==> src/rtl/hazard_stall_ctrl.sv <==
// Pipeline hazard/stall controller for the F/D and D/X registers.
// Latency: enables/kill/bubble are combinational from state and inputs; stall_cycles is registered.
// Backpressure: memory freeze beats branch flush, which beats load-use and MDU stalls.
module hazard_stall_ctrl #(
    parameter int MDU_LATENCY = 32,
    parameter int STALL_CNT_W = 32
) (
    input  logic                   clock,
    input  logic                   reset,
    input  logic                   d_valid,
    input  logic [4:0]             d_rs,
    input  logic [4:0]             d_rt,
    input  logic                   d_uses_rt,
    input  logic                   d_is_mdu,
    input  logic                   x_valid,
    input  logic [4:0]             x_rd,
    input  logic                   x_mem_read,
    input  logic                   x_mdu_start,
    input  logic                   x_branch_taken,
    input  logic                   mem_req,
    input  logic                   mem_ack,
    output logic                   pc_enable,
    output logic                   fd_enable,
    output logic                   fd_kill,
    output logic                   dx_enable,
    output logic                   dx_bubble,
    output logic                   mdu_busy,
    output logic [STALL_CNT_W-1:0] stall_cycles
);

    localparam int CNT_W = $clog2(MDU_LATENCY + 1);

    typedef enum logic {
        RUN      = 1'b0,
        MDU_WAIT = 1'b1
    } state_t;

    state_t             state;
    logic [CNT_W-1:0]   mdu_cnt;

    logic freeze;
    logic load_use;
    logic mdu_hazard;

    // Memory wait freezes everything; register 0 never creates a dependency.
    assign freeze     = mem_req & ~mem_ack;
    assign load_use   = x_valid & x_mem_read & (x_rd != 5'd0) & d_valid &
                        ((x_rd == d_rs) | (d_uses_rt & (x_rd == d_rt)));
    assign mdu_hazard = (state == MDU_WAIT) & d_valid & d_is_mdu;

    // Pipeline register controls, in priority order: reset, freeze, flush, stall, run.
    always_comb begin
        pc_enable = 1'b1;
        fd_enable = 1'b1;
        fd_kill   = 1'b0;
        dx_enable = 1'b1;
        dx_bubble = 1'b0;
        mdu_busy  = ~reset & (state == MDU_WAIT);
        if (reset) begin
            pc_enable = 1'b0;
            fd_kill   = 1'b1;
            dx_bubble = 1'b1;
        end else if (freeze) begin
            pc_enable = 1'b0;
            fd_enable = 1'b0;
            dx_enable = 1'b0;
        end else if (x_branch_taken) begin
            fd_kill   = 1'b1;
            dx_bubble = 1'b1;
        end else if (load_use | mdu_hazard) begin
            pc_enable = 1'b0;
            fd_enable = 1'b0;
            dx_bubble = 1'b1;
        end
    end

    // MDU occupancy: the down-counter keeps running through freezes so busy lasts exactly MDU_LATENCY cycles.
    always_ff @(posedge clock) begin
        if (reset) begin
            state   <= RUN;
            mdu_cnt <= '0;
        end else begin
            case (state)
                RUN: begin
                    if (x_mdu_start & x_valid & ~freeze) begin
                        state   <= MDU_WAIT;
                        mdu_cnt <= CNT_W'(MDU_LATENCY);
                    end
                end
                MDU_WAIT: begin
                    if (mdu_cnt == CNT_W'(1)) begin
                        state   <= RUN;
                        mdu_cnt <= '0;
                    end else begin
                        mdu_cnt <= mdu_cnt - CNT_W'(1);
                    end
                end
                default: begin
                    state   <= RUN;
                    mdu_cnt <= '0;
                end
            endcase
        end
    end

    // Saturating count of cycles in which the PC did not advance.
    always_ff @(posedge clock) begin
        if (reset) begin
            stall_cycles <= '0;
        end else if (~pc_enable && (stall_cycles != '1)) begin
            stall_cycles <= stall_cycles + STALL_CNT_W'(1);
        end
    end

endmodule
==> config.mk <==
export PLATFORM = asap7
export DESIGN_NAME = hazard_stall_ctrl
export DESIGN_NICKNAME = d
export VERILOG_FILES = /design/src/rtl/hazard_stall_ctrl.sv
export SDC_FILE = /design/constraint.sdc
export NUM_CORES = 1
export LEC_CHECK = 0
export BUFFER_PORTS_ARGS = -buffer_cell BUFx2_ASAP7_75t_R
export CORE_ASPECT_RATIO = 1.25
export CORE_MARGIN = 1
export CORE_UTILIZATION = 40
export CORNER = WC
export CTS_BUF_LIST = BUFx8_ASAP7_75t_R
export DETAILED_ROUTE_END_ITERATION = 16
export RECOVER_POWER = 100
export SLEW_MARGIN = 20
export SYNTH_ARGS = -nofsm -noshare
export SYNTH_HDL_FRONTEND = slang
export SYNTH_SLANG_ARGS = --single-unit
==> constraint.sdc <==
# times in ps, capacitances in fF
create_clock -name clock -period 1090 [get_ports clock]
set_input_delay 218 -clock clock [delete_from_list [all_inputs] [get_ports clock]]
set_output_delay 218 -clock clock [all_outputs]
set_load 2 [all_outputs]
Word level (Yosys, flattened, before mapping)
Index checks and enable logic that the tools add are counted.
{"block": "word_totals", "out_inout_bits": 38, "elab_cells": 50, "in_bits": 26, "reg_bits": 39}
{"block": "op_classes", "mux": 20, "bitwise": 18, "addsub": 2, "reduce_logical": 2, "n_eq_ne": 5}
{"cell": "adder 32 x 1 -> 32 bit (second input constant)", "count": 1}
{"cell": "inequality test 32 bit (second input constant)", "count": 1}
{"cell": "two-way mux 1 bit", "count": 16}
{"cell": "two-way mux 6 bit", "count": 2}
{"cell": "one-hot mux 6 bit (2 select lines)", "count": 1}
{"cell": "bitwise AND 1 bit", "count": 11}
{"cell": "== test 5 bit", "count": 2}
{"cell": "== test 6 x 1 -> 1 bit (second input constant)", "count": 1}
{"cell": "subtractor 6 x 1 -> 6 bit (second input constant)", "count": 1}
{"cell": "inverter 1 bit", "count": 5}
{"cell": "nonzero test 5 bit", "count": 1}
{"cell": "inequality test 2 bit (second input constant)", "count": 1}
{"cell": "OR 1 bit", "count": 2}
{"cell": "one-hot mux 1 bit (2 select lines)", "count": 1}
{"cell": "logical AND 1 bit", "count": 1}

Logic depth before layout (Yosys ltp)
Gate-level depths: netlist (run 1).
{"block": "depth", "depth_word": 11, "ltp_mapped": 8, "mapped_depth_nobuf": 7}

Worst setup path before layout (run 1)
No wires, ideal clock.
{"block": "synth_timing", "path_type": "input -> output", "from": "input port x_rd[2]", "to": "output port pc_enable", "t_required_ps": 872.0, "path_buffers": 1, "arrival_ps": 560.8, "setup_slack_ps": 311.2, "path_stages": 6, "path_cell_list": "OR5x1 -> AO32x1 -> AO221x2 -> AND2x2 -> INVx1 -> BUFx3"}
{"block": "synth_between", "elab_chain_len": 9, "elab_cells_between_ends": 13}
{"element": "start, declared", "line_no": "16", "text": "input logic [4:0] x_rd,"}
{"element": "== test 5 bit / nonzero test 5 bit (equally long branches)", "line_no": "48, 47"}
{"element": "bitwise AND 1 bit (on tied branches)", "line_no": "48, 47"}
{"element": "OR 1 bit / bitwise AND 1 bit (equally long branches)", "line_no": "48, 47"}
{"element": "bitwise AND 1 bit (*)", "line_no": "47", "text": "assign load_use = x_valid & x_mem_read & (x_rd != 5'd0) & d_valid &"}
{"element": "OR 1 bit (*)", "line_no": "70", "text": "end else if (load_use | mdu_hazard) begin"}
{"element": "two-way mux 1 bit (*)", "line_no": "70"}
{"element": "two-way mux 1 bit (*)", "line_no": "67", "text": "end else if (x_branch_taken) begin"}
{"element": "two-way mux 1 bit (*)", "line_no": "63", "text": "end else if (freeze) begin"}
{"element": "two-way mux 1 bit (*)", "line_no": "59", "text": "if (reset) begin"}
{"element": "end, declared", "line_no": "22", "text": "output logic pc_enable,"}
Every way passes the cells marked *; elsewhere a longest branch is shown, timed or not.

Final worst setup path (run 1)
Same ends and word-level chain as after synthesis.

==> flow_summary_export.csv, run 1 <==
group,metric,value,unit
timing,worst_slew_pin_slew,200,ps
clocking,numCtsBuffers,5,
critical_path,worst_ep_required_time,872,ps
critical_path,setup.worst_path.class,"in2out",
clocking,tritoncts,"done",
clocking,htreeDepth,2,
timing,relSlewSlack,37.5,%
critical_path,r2r-start,"stall_cycles[0]",
layout,fin_nets,358,
synthesis,synth_top_cells_by_area,"DFFHQNx1, INVx1, XNOR2x2",
clocking,clk_pin_slew,23,ps
min_path,worst_hold_path_type,"reg2reg",
critical_path,start_kind,"primary input",
layout,antenna_cells,0,
synthesis,synth_compound_area_share,21.2,%
synthesis,ys_types,37,
clocking,cts_setup_buffers,0,
power,p_total,70.2,uW
timing,drv_slew,0,
synthesis,syn_inst,278,
layout,final_cell_mix,"BUFx2, INVx1, DFFHQNx1",
synthesis,yosys.area.top_type_share,33.1,%
die,die_w,10.3,um
timing,setup_tns,0,ps
timing,rsz0062_at_grt,"no",
synthesis,yosys.area.top_type,"DFFHQNx1",
timing,setup_viol,0,
synthesis,synthAdderAreaFrac,0,%
global_routing,grt_overflow,0,
die,coreArea,84.8,um^2
route,first_pass_iters,4,
clocking,clockBufferDepth,2,
synthesis,ys.flop_type,"DFFHQNx1",
die,die_area,127,um^2
clocking,cts_resized,0,
route,vias,2633,
synthesis,yosysSeqAreaShare,33.1,%
synthesis,synth_comb_area_leader,"simple AND/OR/NAND/NOR gates",
die,fp.dieH,12.4,um
route,vias_per_cell,6.44,
flow_run,cap_violations,0,
power,power_density,1720,nW/um^2
timing,fin_skew,3.26,ps
min_path,hold_path_depth,1,
layout,final_common_cell,"BUFx2",
critical_path,ff2ff_setup_slack,462,ps
clocking,cts_root_buf,"BUFx8",
layout,drive_gt1_share,37.2,%
clocking,clkLatencyLatePin,68,ps
timing,finalCritPeriodShare,71.7,%
outcome,status,"complete, no violations",
clocking,hold_buffers,0,
global_routing,grt_max_degree,25,
timing,hold_viol_final,0,
critical_path,cp-end-kind,"output pin",
route,drt_first_iter_violations,68,
min_path,holdPathEnd,"stall_cycles[31]",
global_routing,track_usage,7.34,%
critical_path,timing.rr.end,"stall_cycles[17]",
min_path,hold_start,"stall_cycles[31]",
critical_path,reg2regPathDepth,6,
timing,period_needed,782,ps
route,drt_wl_total,725,um
power,seq_power_share,50.4,%
global_routing,grt_pass1_wl,1210,um
die,io_pins,64,
place,portBuffers,63,
die,rows,38,
die,initial_core_util,40.6,%
synthesis,yosys.area_share.simple,30.4,%
critical_path,path_max_fanout,8,
power,p_int,52.1,uW
synthesis,yosys.area_share.xor_xnor,5.60,%
critical_path,critPathArrivalTime,564,ps
power,p_clk_share,34.2,%
place,dpl.hpwl,559,um
power,power_switching_share,25.1,%
synthesis,netlist_area,34.4,um^2
synthesis,ys_seq_elements,39,
power,p_leak,502,nW
route,antenna_left,0,
route,drc,0,
clocking,clock_sinks,39,
synthesis,async_flop_share,0,%
route,detail_route.wl_per_cell,1.77,um
power,pwr-share-comb,15.4,%
synthesis,ys.warnings.count,1,
power,vdd_drop_max,0.000751,V
global_routing,first_global_vias,2678,
power,switchingPower,17.6,uW
timing,fmax,1.28,GHz
layout,syn_to_final_growth,18.4,%
place,gp_congestion,0.552,
synthesis,syn_avg_cell_area,0.124,um^2
timing,hold_ws,85.2,ps
synthesis,synth_nets,304,
-- area by class of cell --
type | instances | area [um^2]
clock buffers | 5 | 0.875
well taps | 76 | 2.22
clock inverters | 3 | 0.146
repair buffers | 65 | 4.74
fillers | 503 | 44.0
multi-input cells | 178 | 19.5
flip-flops and latches | 39 | 11.4
inverters | 43 | 1.88
-- how the worst max path moves through the flow --
stage	from	end	slack, ps	cells past startpoint
floorplan	x_rd[2]	pc_enable	311	6
global placement	x_rd[2]	pc_enable	300	7
detailed placement	x_rd[2]	pc_enable	298	7
CTS	x_rd[2]	pc_enable	297	7
global route	x_rd[2]	pc_enable	294	7
finish	x_rd[2]	pc_enable	308	7
-- flip-flops by register name, indices dropped and copies added, names as in the netlist --
register	cells
state	1
stall_cycles	32
mdu_cnt	6
-- critical path, cell delays in order --
cell     delay, ps
BUFx2           30
OR5x1           83
AO32x1          51
AO221x2         59
AND2x2          56
INVx1           29
BUFx2           37
-- power groups by stage --
stage	clock [mW]	combinational, mW	sequential, mW
after floorplan	0	0.00862	0.0364
after global placement	0	0.0110	0.0365
after global routing	0.0256	0.0114	0.0354
after CTS	0.0244	0.0110	0.0354
final	0.0240	0.0108	0.0354
after detailed placement	0	0.0110	0.0365
-- layer usage --
| layer | part of all wire, % | vias to the layer above | GRT usage [%] | wire (um) |
|---|---|---|---|---|
| M1 | - | 1089 | - | - |
| M2 | 39 | 1381 | 15.1 | 286 |
| M3 | 47 | 141 | 14.4 | 340 |
| M4 | 10 | 22 | 3.88 | 75 |
| M5 | 3.0 | 0 | 2.49 | 22 |
| M6 | 0 | 0 | 0 | 0 |
| M7 | 0 | - | 0 | 0 |
-- synth_stat cells, types with 2 or more instances --
cell type / number
AO221x2: 2
BUFx6f: 2
XNOR2x2: 11
AO32x1: 3
OR5x1: 6
BUFx2: 13
OR2x2: 5
OA21x2: 7
DFFHQNx1: 39
NOR2x1: 13
OR5x2: 2
AND5x1: 6
AO31x2: 2
OR4x2: 5
OAI21x1: 9
AND3x1: 20
BUFx3: 3
OA211x2: 9
OR4x1: 10
NOR3x1: 3
AOI221x1: 2
INVx1: 43
NAND2x1: 6
AOI21x1: 8
AND4x1: 2
AO21x1: 18
AND2x2: 5
OR3x1: 15
-- stage by stage --
stage | worst slack, ps | utilization [%] | instances | cell area, um^2
2_1_floorplan | 311 | - | 278 | 34.4
3_3_place_gp | 300 | 47.0 | 401 | 39.8
3_5_place_dp | 298 | 47.0 | 401 | 39.8
4_1_cts | 297 | 48.2 | 409 | 40.9
5_1_grt | 294 | 48.0 | 409 | 40.7
6_report | 308 | 48.0 | 409 | 40.7
-- kinds of logic (layout without fill, tap and decap cells) --
logic type / after synthesis / count (layout)
simple gates: 104 / 104
buf+inv: 61 / 116
flops: 39 / 39
xor+xnor: 12 / 12
compound gates: 62 / 62
Note: power is estimated with default switching activity, not from simulation.
==> inputs of run 2 (changes only) <==
--- a/config.mk
+++ b/config.mk
@@ -5,6 +5,7 @@
 export SDC_FILE = /design/constraint.sdc
 export NUM_CORES = 1
 export LEC_CHECK = 0
+export ABC_AREA = 1
 export BUFFER_PORTS_ARGS = -buffer_cell BUFx2_ASAP7_75t_R
 export CORE_ASPECT_RATIO = 1.25
 export CORE_MARGIN = 1
==> constraint.sdc (replaced) <==
# times in ps, capacitances in fF
create_clock -name clock -period 760 [get_ports clock]
set_input_delay 152 -clock clock [delete_from_list [all_inputs] [get_ports clock]]
set_output_delay 152 -clock clock [all_outputs]
set_load 2 [all_outputs]
==> flow_summary_export.csv, run 2 <==
group,metric,value,unit
global_routing,grt_max_degree,39,
layout,syn_to_final_growth,14.2,%
clocking,clk_pin_slew,25,ps
place,placed_cells,510,
layout,finalNonFillerCells,520,
timing,rsz0062_at_grt,"no",
flow_run,cap_violations,0,
global_routing,first_global_vias,3157,
synthesis,yosys.area.top_type_share,23.5,%
clocking,htreeDepth,2,
die,die_area,169,um^2
critical_path,worst_ep_required_time,802,ps
power,pwr-share-comb,22.8,%
route,drt_first_iter_violations,37,
synthesis,yosysSeqAreaShare,23.5,%
critical_path,path_common_cell,"NAND3x2",
critical_path,path_buf_inv,3,
global_routing,track_usage,6.71,%
timing,setup_viol,0,
place,portBuffers,63,
clocking,numCtsBuffers,5,
layout,max_flop_register,"stall_cycles",
layout,fin_nets,455,
power,power_density,2080,nW/um^2
synthesis,async_flop_share,0,%
die,initial_core_util,40.8,%
critical_path,reg2regPathDepth,10,
timing,hold_viol_final,0,
power,vdd_drop_max,0.000858,V
route,first_pass_iters,4,
outcome,status,"complete, no violations",
power,p_leak,638,nW
route,vias,3180,
route,detail_route.wl_per_cell,1.72,um
clocking,clkLatencyLatePin,69,ps
route,drc,0,
timing,fmax,1.74,GHz
synthesis,synth_top_cells_by_area,"DFFHQNx1, XOR2x2, NAND3x1",
die,fp.dieH,14.3,um
timing,setup_tns,0,ps
power,p_clk_share,32.1,%
critical_path,critPathArrivalTime,619,ps
die,rows,45,
critical_path,cp-end-kind,"register",
critical_path,crit_path_max_incr_delay,101,ps
clocking,cts_root_buf,"BUFx8",
power,power_switching_share,29.5,%
power,seq_power_share,45.1,%
power,switchingPower,33.9,uW
layout,final_cell_mix,"BUFx2, INVx1, DFFHQNx1",
synthesis,syn_inst,372,
synthesis,synth_nets,398,
timing,period_needed,576,ps
timing,worst_slew_pin_slew,306,ps
timing,finalCritPeriodShare,75.8,%
synthesis,ys.warnings.count,1,
clocking,tritoncts,"done",
global_routing,grt_pass1_wl,1480,um
critical_path,crit_path_start,"stall_cycles[0]",
layout,final_common_cell,"BUFx2",
synthesis,yosys.area.top_type,"DFFHQNx1",
synthesis,ys.flop_type,"DFFHQNx1",
min_path,hold_start,"stall_cycles[31]",
die,die_w,11.8,um
layout,reg.largest.list,"stall_cycles x32, mdu_cnt x6, state x1",
synthesis,syn_avg_cell_area,0.130,um^2
route,antenna_left,0,
critical_path,start_kind,"register",
place,gp_congestion,0.551,
route,drt_wl_total,892,um
synthesis,yosysMostFrequentCell,"INVx1",
timing,relSlewSlack,4.36,%
place,dpl.hpwl,679,um
global_routing,grt_overflow,0,
critical_path,critPathTopFamily,"simple AND/OR/NAND/NOR gates",
critical_path,path_max_fanout,17,
clocking,clock_sinks,39,
critical_path,critical_path.cell_chain,"NOR2x2 > NAND3x2 > NOR3x1 > NAND3x2 > INVx3 > NAND3x2 > BUFx3 > BUFx12f > NAND3x1 > AOI21x1",
layout,drive_gt1_share,35.1,%
layout,antenna_cells,0,
power,p_int,80.5,uW
critical_path,cp_slowest_cell,"DFFHQNx1",
synthesis,yosys-top-cells-count,"INVx1, DFFHQNx1, AOI21x1",
timing,fin_skew,3.78,ps
critical_path,r2r-start,"stall_cycles[0]",
clocking,cts_resized,0,
critical_path,cp.depth,10,
synthesis,ys_seq_elements,39,
die,io_pins,64,
route,vias_per_cell,6.12,
critical_path,setup.worst_path.class,"reg2reg",
clocking,hold_buffers,0,
synthesis,ys_types,30,
min_path,hold_path_depth,1,
min_path,worst_hold_path_type,"reg2reg",
layout,largest_reg_flops,32,
clocking,cts_setup_buffers,0,
synthesis,netlist_area,48.4,um^2
timing,drv_slew,0,
clocking,clockBufferDepth,2,
die,coreArea,119,um^2
## run 2: cell count changes in the layout (fill, tap and decap cells not counted), sizes merged, moves of 10 or more
cell and change:
NAND3 +31, XOR2 +30, AOI21 +29, NOR2 +28, NAND2 +20, OAI21 +19, OR4 -15, INV +14
AO21 -12, OR3 -11, AND3 -10
## run 2: power by group through the flow
stage	sequential (mW)	clock [mW]	combinational [mW]
floorplan	0.0534	0	0.0211
global route	0.0519	0.0392	0.0276
global placement	0.0535	0	0.0263
detailed placement	0.0535	0	0.0265
CTS	0.0519	0.0380	0.0265
finish	0.0518	0.0369	0.0263
## run 2: metal layers
| layer | track usage (%) | wire, um | vias to the layer above |
|---|---|---|---|
| M2 | 13.7 | 332 | 1718 |
| M4 | 2.85 | 78 | 30 |
| M1 | - | - | 1309 |
| M5 | 1.65 | 20 | 0 |
| M7 | 0 | 0 | - |
| M6 | 0 | 0 | 0 |
| M3 | 14.2 | 462 | 123 |
## run 2: worst register-to-register path, stage delays in order, from the launching register on
cell and delay (ps):
DFFHQNx1 101, NOR2x2 43, NAND3x2 39, NOR3x1 80, NAND3x2 69, INVx3 35, NAND3x2 29, BUFx3 56
BUFx12f 46, NAND3x1 26, AOI21x1 26
## run 2: worst paths after layout
kind / slack, ps / endpoint
hold reg to reg: 89 / stall_cycles[31]
hold / removal: 89 / stall_cycles[31]
setup reg to reg: 184 / stall_cycles[3]
setup / recovery: 184 / stall_cycles[3]
## run 2: cell families (layout without fill, tap and decap cells)
logic type      count (synthesis)  after routing  share of synthesized area [%]
xor+xnor                       38             38                           12.6
flops                          39             39                           23.5
compound gates                 86             86                           22.6
buf+inv                        76            134                           9.75
simple gates                  133            133                           31.6
## run 2: area by class of cell
cell class,instances,area (um^2)
clock buffer,5,0.875
clock inverter,3,0.233
fill,653,63.4
inverter,57,2.55
multi-input combinational,257,32.2
sequential,39,11.4
tap,90,2.62
timing repair buffer,69,5.44
## run 2: through the flow
| step | power (mW) | area [um^2] | setup WS [ps] | util, % | hold slack [ps] |
|---|---|---|---|---|---|
| after global routing | 0.119 | 55.3 | 163 | 46.6 | 93.4 |
| after CTS | 0.116 | 55.0 | 165 | 46.3 | 89.8 |
| final | 0.115 | 55.3 | 184 | 46.6 | 88.7 |
| after detailed placement | 0.0800 | 53.9 | 162 | 45.4 | 88.7 |
| after floorplan | 0.0745 | 48.4 | 190 | - | 82.9 |
| after global placement | 0.0798 | 53.9 | 165 | 45.4 | 86.2 |
==> inputs of run 3 (changes only) <==
==> constraint.sdc (replaced) <==
# times in ps, capacitances in fF
create_clock -name clock -period 470 [get_ports clock]
set_input_delay 94 -clock clock [delete_from_list [all_inputs] [get_ports clock]]
set_output_delay 94 -clock clock [all_outputs]
set_load 2 [all_outputs]
==> flow_summary_export.csv, run 3 (synthesized netlist as in run 2, its figures left out) <==
group,metric,value,unit
die,io_pins,64,
clocking,clk_pin_slew,23,ps
critical_path,crit_path_max_incr_delay,52,ps
timing,worst_slew_pin_slew,126,ps
global_routing,grt_max_degree,37,
timing,finalCritPeriodShare,98.1,%
timing,period_needed,461,ps
power,vdd_drop_max,0.00155,V
layout,fin_area,57.4,um^2
timing,drv_slew,0,
layout,reg.largest.list,"stall_cycles x32, mdu_cnt x6, state x1",
die,fp.dieH,14.3,um
critical_path,setup.worst_path.class,"in2out",
timing,fin_skew,3.52,ps
layout,drive_gt1_share,39.6,%
place,gp_congestion,0.557,
global_routing,grt_pass1_wl,1500,um
place,portBuffers,63,
layout,syn_to_final_growth,18.4,%
place,place_ws,2.71,ps
critical_path,path_max_fanout,4,
clocking,tritoncts,"done",
timing,setup_tns,0,ps
power,p_total,194,uW
place,placed_cell_area,55.9,um^2
route,drt_first_iter_violations,37,
layout,max_flop_register,"stall_cycles",
timing,setup_viol,0,
layout,largest_reg_flops,32,
global_routing,first_global_vias,3244,
critical_path,critPathTopFamily,"buffers and inverters",
critical_path,cp_slowest_cell,"XOR2x2",
route,vias,3221,
route,vias_per_cell,5.94,
timing,fmax,2.17,GHz
power,p_leak,685,nW
die,coreArea,119,um^2
timing,rsz0062_at_grt,"no",
route,drc,0,
critical_path,path_buf_inv,3,
die,die_w,11.8,um
global_routing,grt_overflow,0,
clocking,htreeDepth,2,
clocking,numCtsBuffers,5,
die,die_area,169,um^2
die,rows,45,
timing,worst_slack,8.94,ps
layout,final_cell_mix,"BUFx2, INVx1, DFFHQNx1",
clocking,hold_buffers,0,
route,drt_wl_total,911,um
clocking,clock_sinks,39,
route,detail_route.wl_per_cell,1.68,um
power,power_density,3390,nW/um^2
clocking,clkLatencyLatePin,69,ps
flow_run,cap_violations,0,
timing,hold_viol_final,0,
route,first_pass_iters,3,
place,dpl.hpwl,728,um
layout,final_common_cell,"BUFx2",
critical_path,critPathArrivalTime,367,ps
timing,relSlewSlack,60.7,%
route,antenna_left,0,
timing,hold_ws,88.9,ps
critical_path,start_kind,"primary input",
die,initial_core_util,40.8,%
critical_path,critical_path.cell_chain,"BUFx2 > XOR2x2 > NOR2x1 > NAND3x1 > AOI21x1 > NOR2x1 > INVx1 > AO21x1 > BUFx2",
global_routing,track_usage,6.84,%
critical_path,worst_ep_required_time,376,ps
outcome,status,"complete, no violations",
critical_path,cp-end-kind,"output pin",
clocking,cts_root_buf,"BUFx8",
layout,fin_nets,477,
min_path,worst_hold_path_type,"reg2reg",
clocking,clockBufferDepth,2,
layout,antenna_cells,0,
-- run 3: layout make-up --
class / instances / area (um^2)
inverter: 57 / 2.61
sequential: 39 / 11.4
multi-input combinational: 257 / 32.4
tap: 90 / 2.62
clock inverter: 1 / 0.0437
fill: 668 / 61.4
timing repair buffer: 91 / 7.14
clock buffer: 7 / 1.22
-- run 3: timing repair --
action                                  in CTS  in global routing
endpoints found under the setup margin       1                  4
setup buffers                                1                  2
cloned                                       0                  0
pin swaps                                    0                  0
gates resized for setup                      1                  3
-- run 3: routing by layer --
metal,GRT usage (%),routed length (um),vias up
M1,-,-,1353
M2,14.0,343,1723
M3,14.4,473,116
M4,2.80,70,29
M5,1.88,24,0
M6,0,0,0
M7,0,0,-
-- run 3: stage by stage --
step	utilization [%]	std cells
floorplan	-	372
global placement	47.1	531
detailed placement	47.1	531
CTS	48.2	540
global route	48.3	542
finish	48.3	542
-- run 3: final timing paths --
path / slack, ps / endpoint / startpoint / cells after the start
setup reg to reg: 26 / stall_cycles[15] / stall_cycles[1] / 9
setup / recovery: 9 / dx_bubble / x_rd[2] / 9
hold / removal: 89 / stall_cycles[31] / stall_cycles[31] / 1
hold reg to reg: 89 / stall_cycles[31] / stall_cycles[31] / 1
-- run 3: where the power goes --
group	switching, mW	internal, mW
clock	0.0268	0.0397
combinational	0.0236	0.0200
sequential	0.00243	0.0812
